`config.mk`:
```
export PLATFORM = ihp-sg13g2
export DESIGN_NAME = lsu_ctrl
export DESIGN_NICKNAME = d
export VERILOG_FILES = /design/src/rtl/lsu_ctrl.sv
export SDC_FILE = /design/constraint.sdc
export NUM_CORES = 1
export LEC_CHECK = 0
export ABC_AREA = 1
export ABC_CLOCK_PERIOD_IN_PS = 2300
export BUFFER_PORTS_ARGS = -buffer_cell sg13g2_buf_1
export CAP_MARGIN = 20
export CORE_UTILIZATION = 48
export CTS_CLUSTER_SIZE = 8
export DETAILED_ROUTE_END_ITERATION = 16
export GPL_TIMING_DRIVEN = 0
export PLACE_DENSITY = 0.83
export SLEW_MARGIN = 40
export SYNTH_ARGS = -nofsm -noshare
export SYNTH_HDL_FRONTEND = slang
export SYNTH_SLANG_ARGS = --single-unit
export TNS_END_PERCENT = 10
```
`constraint.sdc`:
```
create_clock -name clk -period 2.3 [get_ports clk]
set_input_delay 0.46 -clock clk [delete_from_list [all_inputs] [get_ports clk]]
set_output_delay 0.46 -clock clk [all_outputs]
set_load 0.01 [all_outputs]
```
`src/rtl/lsu_ctrl.sv`:
```
// Load/store unit between the memory stage and a word-addressed data memory.
// Sub-word stores are done as read-modify-write; sub-word loads are extended.
module lsu_ctrl (
    input  logic        clk,
    input  logic        rst,
    input  logic        req_valid,
    output logic        req_ready,
    input  logic        req_we,
    input  logic [1:0]  req_size,
    input  logic        req_unsigned,
    input  logic [31:0] req_addr,
    input  logic [31:0] req_wdata,
    output logic        resp_valid,
    input  logic        resp_ready,
    output logic [31:0] resp_rdata,
    output logic        resp_err,
    output logic [31:0] mem_addr,
    output logic        mem_we,
    output logic [31:0] mem_wd,
    input  logic [31:0] mem_rd
);

    // state | meaning
    // IDLE  | accepting a request
    // READ  | fetching the addressed word into rbuf
    // WRITE | single-cycle memory write
    // RESP  | presenting the response until taken
    typedef enum logic [1:0] {IDLE, READ, WRITE, RESP} state_t;

    state_t      state, state_nx;
    logic        we_q, uns_q, err_q;
    logic [1:0]  size_q;
    logic [31:0] addr_q, wdata_q, rbuf;
    logic        req_err;
    logic [7:0]  byte_sel;
    logic [15:0] half_sel;
    logic [31:0] load_data, merged;

    always_comb begin
        req_err = (req_size == 2'b11)
                | ((req_size == 2'b01) & req_addr[0])
                | ((req_size == 2'b10) & (req_addr[1:0] != 2'b00));
    end

    always_ff @(posedge clk or posedge rst) begin
        if (rst) begin
            state   <= IDLE;
            we_q    <= 1'b0;
            uns_q   <= 1'b0;
            err_q   <= 1'b0;
            size_q  <= 2'b00;
            addr_q  <= 32'h0;
            wdata_q <= 32'h0;
            rbuf    <= 32'h0;
        end else begin
            state <= state_nx;
            if (state == IDLE && req_valid) begin
                we_q    <= req_we;
                uns_q   <= req_unsigned;
                err_q   <= req_err;
                size_q  <= req_size;
                addr_q  <= req_addr;
                wdata_q <= req_wdata;
            end
            if (state == READ)
                rbuf <= mem_rd;
        end
    end

    assign mem_addr = {addr_q[31:2], 2'b00};

    // Little-endian lane selection and merge, shared by load and store paths
    always_comb begin
        byte_sel = 8'h00;
        case (addr_q[1:0])
            2'd0: byte_sel = rbuf[7:0];
            2'd1: byte_sel = rbuf[15:8];
            2'd2: byte_sel = rbuf[23:16];
            2'd3: byte_sel = rbuf[31:24];
            default: byte_sel = 8'h00;
        endcase
        half_sel = addr_q[1] ? rbuf[31:16] : rbuf[15:0];

        load_data = rbuf;
        if (size_q == 2'b00)
            load_data = {{24{~uns_q & byte_sel[7]}}, byte_sel};
        else if (size_q == 2'b01)
            load_data = {{16{~uns_q & half_sel[15]}}, half_sel};

        merged = wdata_q;
        if (size_q == 2'b00) begin
            merged = rbuf;
            case (addr_q[1:0])
                2'd0: merged[7:0]   = wdata_q[7:0];
                2'd1: merged[15:8]  = wdata_q[7:0];
                2'd2: merged[23:16] = wdata_q[7:0];
                2'd3: merged[31:24] = wdata_q[7:0];
                default: merged = rbuf;
            endcase
        end else if (size_q == 2'b01) begin
            merged = rbuf;
            if (addr_q[1])
                merged[31:16] = wdata_q[15:0];
            else
                merged[15:0] = wdata_q[15:0];
        end
    end

    always_comb begin
        state_nx   = state;
        req_ready  = 1'b0;
        resp_valid = 1'b0;
        resp_rdata = 32'h0;
        resp_err   = 1'b0;
        mem_we     = 1'b0;
        mem_wd     = 32'h0;
        case (state)
            IDLE: begin
                req_ready = 1'b1;
                if (req_valid) begin
                    if (req_err)
                        state_nx = RESP;
                    else if (!req_we || req_size != 2'b10)
                        state_nx = READ;
                    else
                        state_nx = WRITE;
                end
            end
            READ:  state_nx = we_q ? WRITE : RESP;
            WRITE: begin
                mem_we   = 1'b1;
                mem_wd   = merged;
                state_nx = RESP;
            end
            RESP: begin
                resp_valid = 1'b1;
                resp_err   = err_q;
                resp_rdata = (err_q || we_q) ? 32'h0 : load_data;
                if (resp_ready)
                    state_nx = IDLE;
            end
            default: state_nx = IDLE;
        endcase
    end

endmodule
```
==> results of run 1 <==
[through the flow]
stage / utilization [%] / cell area [um2] / setup slack (ns)
after CTS: 61.5 / 13600 / 0.0215
after global placement: 55.9 / 12300 / 0.345
final: 61.7 / 13600 / 0.117
after detailed placement: 57.8 / 12800 / 0.0719
after global routing: 61.7 / 13600 / 0.00504
after floorplan: - / 10900 / 0.731
[timing repair]
action,in CTS,in global routing
pin swaps,1,0
setup buffers,1,0
resized for setup,6,9
cloned,0,0
setup endpoints to repair,23,23
[routing by layer]
layer,up-vias,global-route usage (%)
Metal3,297,18.0
Metal2,2628,29.3
Metal1,3019,-
Metal5,-,0.0623
Metal4,8,0.796
[cells by family after synthesis]
logic type	after synthesis	synth area share [%]
multiplexers	54	9.02
flip-flops	103	46.4
AND/OR/NAND/NOR	220	16.7
AO/OA/AOI/OAI	204	17.2
other	1	0.0668
buffers and inverters	140	10.6
[worst max-delay path: cells and delay by family, from the launching register on]
kind,cells,cell delay (ns)
buf+inv,8,0.78
flops,1,0.23
compound gates,3,0.25
simple gates,2,0.17
[sequential cells by signal, summed over array words and instances, names as in the netlist]
| signal | cells |
|---|---|
| addr_q | 32 |
| size_q | 2 |
| err_q | 1 |
| rbuf | 32 |
| uns_q | 1 |
| state | 2 |
| wdata_q | 32 |
| we_q | 1 |
[power breakdown]
part	internal [mW]	switching, mW	total [mW]
combinational	1.55	2.09	3.64
clock	1.05	0.529	1.58
sequential	3.62	0.434	4.06
total	6.23	3.05	9.28
[cell type report]
class                           count  area share, %
Inverter                           60           2.52
Multi-Input combinational cell    478           34.3
Sequential cell                   103           37.1
Timing Repair Buffer              263           14.2
Clock inverter                      9          0.360
Tie cell                            2          0.107
Clock buffer                       17           5.50
Buffer                             80           5.96
[synth_stat cells, drive strengths merged]
library cell,count
nand2,111
dfrbpq,103
a21oi,99
o21ai,96
buf,80
nor2,67
inv,60
mux2,54
nor2b,22
nand3,12
a22oi,9
nor3,4
nand2b,3
nor4,1
tielo,1
[worst max-delay path by stage]
stage	end	slack [ns]	cells past startpoint
2_1_floorplan	addr_q[0]$_DFFE_PP0P_	0.73	1
3_3_place_gp	rbuf[20]$_DFFE_PP0P_	0.35	2
3_5_place_dp	mem_wd[4]	0.07	13
4_1_cts	mem_wd[4]	0.02	13
5_1_grt	mem_wd[29]	0.005	11
6_report	mem_wd[4]	0.12	13
==> summary.md, run 1 <==
| Metric | Value |
|---|---|
| Post-synth top area share | `46.4%` |
| Cell row count | `39` |
| RR Endpoint | `addr_q[0]$_DFFE_PP0P_` |
| Crit share post-route | `94.9%` |
| Final nets | `roughly 1,100` |
| TritonRoute pass-1 iters | `5` |
| Die Area | `between 0.03 and 0.04 mm2` |
| WL final | `about 30 mm` |
| Fraction of layout cells with a size suffix above 1 | `9.88%` |
| Commonest non-fill, non-tap cell in the layout | `buf_1` |
| Worst setup SP type | `register` |
| H-Tree Depth | `4` |
| Leading area contributor after synthesis | `dfrbpq_1` |
| Fin cells | `1,012` |
| Largest net degree at the start of global routing | `17` |
| Reg2Reg Launch Point | `state[1]$_DFFE_PP0P_` |
| CP Class | `reg -> out` |
| Slew HR | `between 90% and 100%` |
| Slowest cell on the critical path | `dfrbpq_1` |
| Initial Util | `49.2%` |
| Synthesized flop and latch total | `103` |
| Root buffer cell | `buf_8` |
| Peak supply drop | `7.47 mV` |
| Worst setup EP type | `output pin` |
| # hold bufs at CTS | `0` |
| RD Place Congestion | `0.586` |
| Initial antenna violation count | `0` |
| Max cap viols | `0` |
| Max-slew violations | `0` |
| Seq/Total Area, Yosys | `46.4%` |
| Critical path's largest stage delay | `about 0.23 ns` |
| Synth-to-Final Area Change | `25.3%` |
| Tap cell instance count | `0` |
| Hold Path Stages | `2` |
| Worst Hold Slack | `0.306 ns` |
| Post-DP HPWL | `24.7 mm` |
| Synth warn | `1` |
| # clock sinks | `103` |
| Via density | `5.88` |
| Synth top area cells | `dfrbpq_1 (46%), mux2_1 (9.0%), a21oi_1 (8.2%), o21ai_1 (8.0%), nand2_1 (6.7%)` |
| Distinct cells, synth | `26` |
| Via count | `5,952` |
| CTS tree | `done` |
| Routed wire per std cell | `between 20 and 30 um` |
| Antenna diode count | `0` |
| Fin crit period | `2.18 ns` |
| DRC | `0` |
| Metal2 Wirelength | `between 10 and 15 mm` |
| # IOs | `204` |
| Core ar. | `0.0221 mm2` |
| Footprint of the multi-input gates | `roughly 0.0047 mm2` |
| Synthesized cell area | `0.0109 mm2` |
| Fill cells | `between 1,000 and 1,500` |
| HP Start | `err_q$_DFFE_PP0P_` |
| CTS max path bufs | `2` |
| Min-Delay Path Class | `reg -> reg` |
| Worst Skew | `0.00596 ns` |
| Setup crit start | `size_q[0]$_DFFE_PP0P_` |
| Metal4 Wirelength | `2.27 mm` |
| Routed Antenna Nets | `0` |
| GRT Overall Usage | `11.7%` |
| Crit-path cells | `inv_1, nor2_2, nand2_1, buf_4, buf_2, a21oi_2, buf_8, buf_4, buf_8, buf_2, o21ai_1, a21oi_1, buf_2` |
| Hold endpoint | `err_q$_DFFE_PP0P_` |
| Violated checks | `max-fanout violations` |
| Most frequent cell on the critical path | `buf_2` |
| Most frequent cells in the layout | `buf_1 (304), dfrbpq_1 (102), nand2_1 (100)` |
| Chip Height | `roughly 190 um` |
| PortBufs | `201` |
| Syn_area_per_cell | `15.0 um2` |
| Worst path required time | `1.84 ns` |
| Top Metal Used | `Metal5` |
| Final Hold Viols | `0` |
| DRT iter0 DRCs | `520` |
| Placed cells | `984` |
| Vias in the first global route | `6,049` |
| Die Wd | `185 um` |
| Peak Freq | `458 MHz` |
| Arr. time, crit path | `~1.7 ns` |
| PD cells | `682 mW/mm2` |
| Max-fanout violation count | `1` |
| Cell count after synthesis | `~720` |
| Status | `finished with violations` |
| Reg-to-reg slack, setup | `0.84 ns` |
| Fin Setup TNS | `0 ns` |
| Setup violations, final | `0` |
| Reg2reg path depth | `9` |
| Pwr Total | `9.28 mW` |
| Worst slew pin tran | `roughly 0.25 ns` |
| Critical-path maximum fanout | `8` |
| Static leakage | `620 nW` |
| WL Metal3 | `around 13 mm` |
| Clk slew on worst S/H paths | `0.03 ns` |
| Gr ovfl total | `0` |
| Number of CTS-inserted buffers | `17` |
| Global-route wire length before repair | `roughly 44 mm` |
| Reg area | `0.00505 mm2` |
| RSZ-0062 raised after global routing | `false` |
| Clock Latency Late Sink | `0.30 ns` |
No activity file was read; power rests on OpenSTA's default activity.
==> run 2, diff against run 1 <==
CELL_PAD_IN_SITES_DETAIL_PLACEMENT = 0   (was not set)
CELL_PAD_IN_SITES_GLOBAL_PLACEMENT = 2   (was not set)
CORE_UTILIZATION = 30   (was 48)
==> run 2 against run 1 <==
  * The flow still finishes with violations (max-fanout violations)
  * Cell count up 0.20%
  * Clock-buffer cell count unchanged
  * Global-route usage is 2.9 points lower
  * Hold slack better by 0.0021 ns
  * Critical path depth fell by 1
  * Total power is 1.3% higher
  * Design area rose by 0.39%
  * Fmax increased by 0.30%
  * Wire length is 15% higher
  * First-iteration DRC count decreased by 34%
  * Die area is 48% higher
  * Highest routed layer unchanged
==> summary.md, run 2 (synthesis results as in run 1) <==
| Metric | Value |
|---|---|
| Hold endpoint | `err_q$_DFFE_PP0P_` |
| Worst path required time | `1.84 ns` |
| Gr ovfl total | `0` |
| HP Start | `err_q$_DFFE_PP0P_` |
| Worst setup EP type | `output pin` |
| H-Tree Depth | `4` |
| # clock sinks | `103` |
| Initial antenna violation count | `0` |
| Clk slew on worst S/H paths | `0.03 ns` |
| Clock Latency Late Sink | `0.30 ns` |
| TritonRoute pass-1 iters | `4` |
| Critical path's largest stage delay | `around 0.21 ns` |
| Vias in the first global route | `6,013` |
| Worst setup SP type | `register` |
| Hold Path Stages | `2` |
| PortBufs | `201` |
| Die Wd | `225 um` |
| Crit-path cells | `buf_16, buf_2, nor2_2, nand2_2, nand2_2, nor2_2, nor3_2, buf_8, buf_1, nor2_2, nor2b_2, buf_1` |
| Chip Height | `approximately 230 um` |
| Routed Antenna Nets | `0` |
| Reg power frac | `a little over two fifths` |
| Routed wire per std cell | `33.6 um` |
| Reg2reg path depth | `9` |
| Global-route wire length before repair | `48.2 mm` |
| Via count | `roughly 5,700` |
| Worst Skew | `roughly 0.0023 ns` |
| Worst slew pin tran | `0.290 ns` |
| Pint | `~6.2 mW` |
| Setup violations, final | `0` |
| Peak Freq | `459 MHz` |
| DRT iter0 DRCs | `343` |
| Reg-to-reg slack, setup | `0.87 ns` |
| Psw | `3.16 mW` |
| Violated checks | `max-fanout violations` |
| Largest net degree at the start of global routing | `17` |
| Root buffer cell | `buf_8` |
| PD cells | `approximately 690 mW/mm2` |
| Slowest cell on the critical path | `buf_1` |
| Via density | `5.61` |
| RD Place Congestion | `0.585` |
| Most frequent cells in the layout | `buf_1 (301), dfrbpq_1 (103), nand2_1 (100)` |
| Net Sw Frac | `33.6%` |
| Max-fanout violation count | `1` |
| Status | `finished with violations` |
| Clk pwr share | `between 15 and 20%` |
| Regs by FF count | `addr_q (32), rbuf (32), wdata_q (32)` |
| CTS max path bufs | `2` |
| CTS tree | `done` |
| Fin crit period | `2.18 ns` |
| Worst path bufs/invs | `5` |
| Max cap viols | `0` |
| WL final | `34.0 mm` |
| Final nets | `1,111` |
| Tap cell instance count | `0` |
| Setup WS pre-CTS | `approximately 0.059 ns` |
| Post-DP HPWL | `28.9 mm` |
| Synth-to-Final Area Change | `25.8%` |
| Critical path's top delay family | `buffers and inverters` |
| Pwr Total | `between 9 and 10 mW` |
| Reg2Reg Launch Point | `state[0]$_DFFE_PP0P_` |
| Most frequent cell on the critical path | `nor2_2` |
| Number of CTS-inserted buffers | `17` |
| Min-Delay Path Class | `reg -> reg` |
| Initial Util | `between 30 and 40%` |
| Die Area | `0.0508 mm2` |
| Commonest non-fill, non-tap cell in the layout | `buf_1` |
| Setup slack after layout | `0.124 ns` |
| Arr. time, crit path | `1.72 ns` |
| Final Hold Viols | `0` |
| Core ar. | `0.0351 mm2` |
| Critical-path maximum fanout | `8` |
| Fraction of layout cells with a size suffix above 1 | `10.7%` |
| Comb pwr share | `39.5%` |
| GRT Overall Usage | `8.84%` |
| Crit share post-route | `94.6%` |
| CP Class | `reg -> out` |
| Cell row count | `49` |
| # IOs | `204` |
| RR Endpoint | `size_q[0]$_DFFE_PP0P_` |
| Peak supply drop | `~14 mV` |
| DRC | `0` |
| Antenna diode count | `0` |
| Fin Setup TNS | `0 ns` |
| RSZ-0062 raised after global routing | `false` |
| Slew HR | `88.4%` |
| Max-slew violations | `0` |
| Static leakage | `~1400 nW` |
| Fill cells | `between 2,000 and 2,500` |
-- run 2: area by class of cell --
class                           instances  area [um2]  area share [%]
Timing Repair Buffer                  265        1970            14.4
Multi-Input combinational cell        478        4690            34.3
Clock inverter                          9        49.0           0.358
Tie cell                                2        14.5           0.106
Buffer                                 80         811            5.93
Sequential cell                       103        5050            36.9
Inverter                               60         341            2.50
Clock buffer                           17         749            5.48
-- run 2: routing by layer --
| metal | wire length [um] | share of wire, % | track usage, % |
|---|---|---|---|
| Metal2 | 17700 | 52 | 21.9 |
| Metal3 | 15500 | 45 | 14.3 |
| Metal4 | 830 | 2.4 | 0 |
| Metal5 | 72 | 0.21 | 0 |
-- run 2: through the flow --
step,hold slack [ns],instances,instance area [um2],util (%)
2_1_floorplan,0.277,723,10900,-
3_3_place_gp,0.294,924,12300,35.1
3_5_place_dp,0.300,985,12800,36.4
4_1_cts,0.294,1011,13600,38.7
5_1_grt,0.291,1014,13700,38.9
6_report,0.308,1014,13700,38.9
-- run 2: how the worst max path moves through the flow --
| stage | start | end | slack, ns | cells after the start |
|---|---|---|---|---|
| 6_report | addr_q[0]$_DFFE_PP0P_ | resp_rdata[26] | 0.12 | 12 |
| 3_3_place_gp | rst | rbuf[17]$_DFFE_PP0P_ | 0.25 | 2 |
| 2_1_floorplan | rst | addr_q[0]$_DFFE_PP0P_ | 0.73 | 1 |
| 3_5_place_dp | addr_q[1]$_DFFE_PP0P_ | mem_wd[5] | 0.06 | 13 |
| 4_1_cts | addr_q[1]$_DFFE_PP0P_ | mem_wd[5] | 0.002 | 13 |
| 5_1_grt | addr_q[0]$_DFFE_PP0P_ | resp_rdata[21] | 0.0008 | 12 |
-- run 2: worst min-delay path, cell delays in order (launching register included) --
cell and delay, ns:
dfrbpq_1 0.19, nand2_1 0.05, o21ai_1 0.04
-- run 2: repair_timing --
| action | 4_1_cts | 5_1_grt |
|---|---|---|
| setup endpoints to repair | 38 | 40 |
| pin swaps | 0 | 2 |
| hold buffers | 0 | 0 |
| resized for setup | 7 | 17 |
| setup buffers | 0 | 3 |
-- run 2: power by group through the flow --
stage          Clock, mW  Sequential, mW  Combinational (mW)
2_1_floorplan          0            3.88                2.41
3_3_place_gp           0            4.10                3.49
3_5_place_dp           0            4.10                3.68
4_1_cts             1.64            4.08                3.69
5_1_grt             1.71            4.16                4.11
6_report            1.62            4.07                3.72
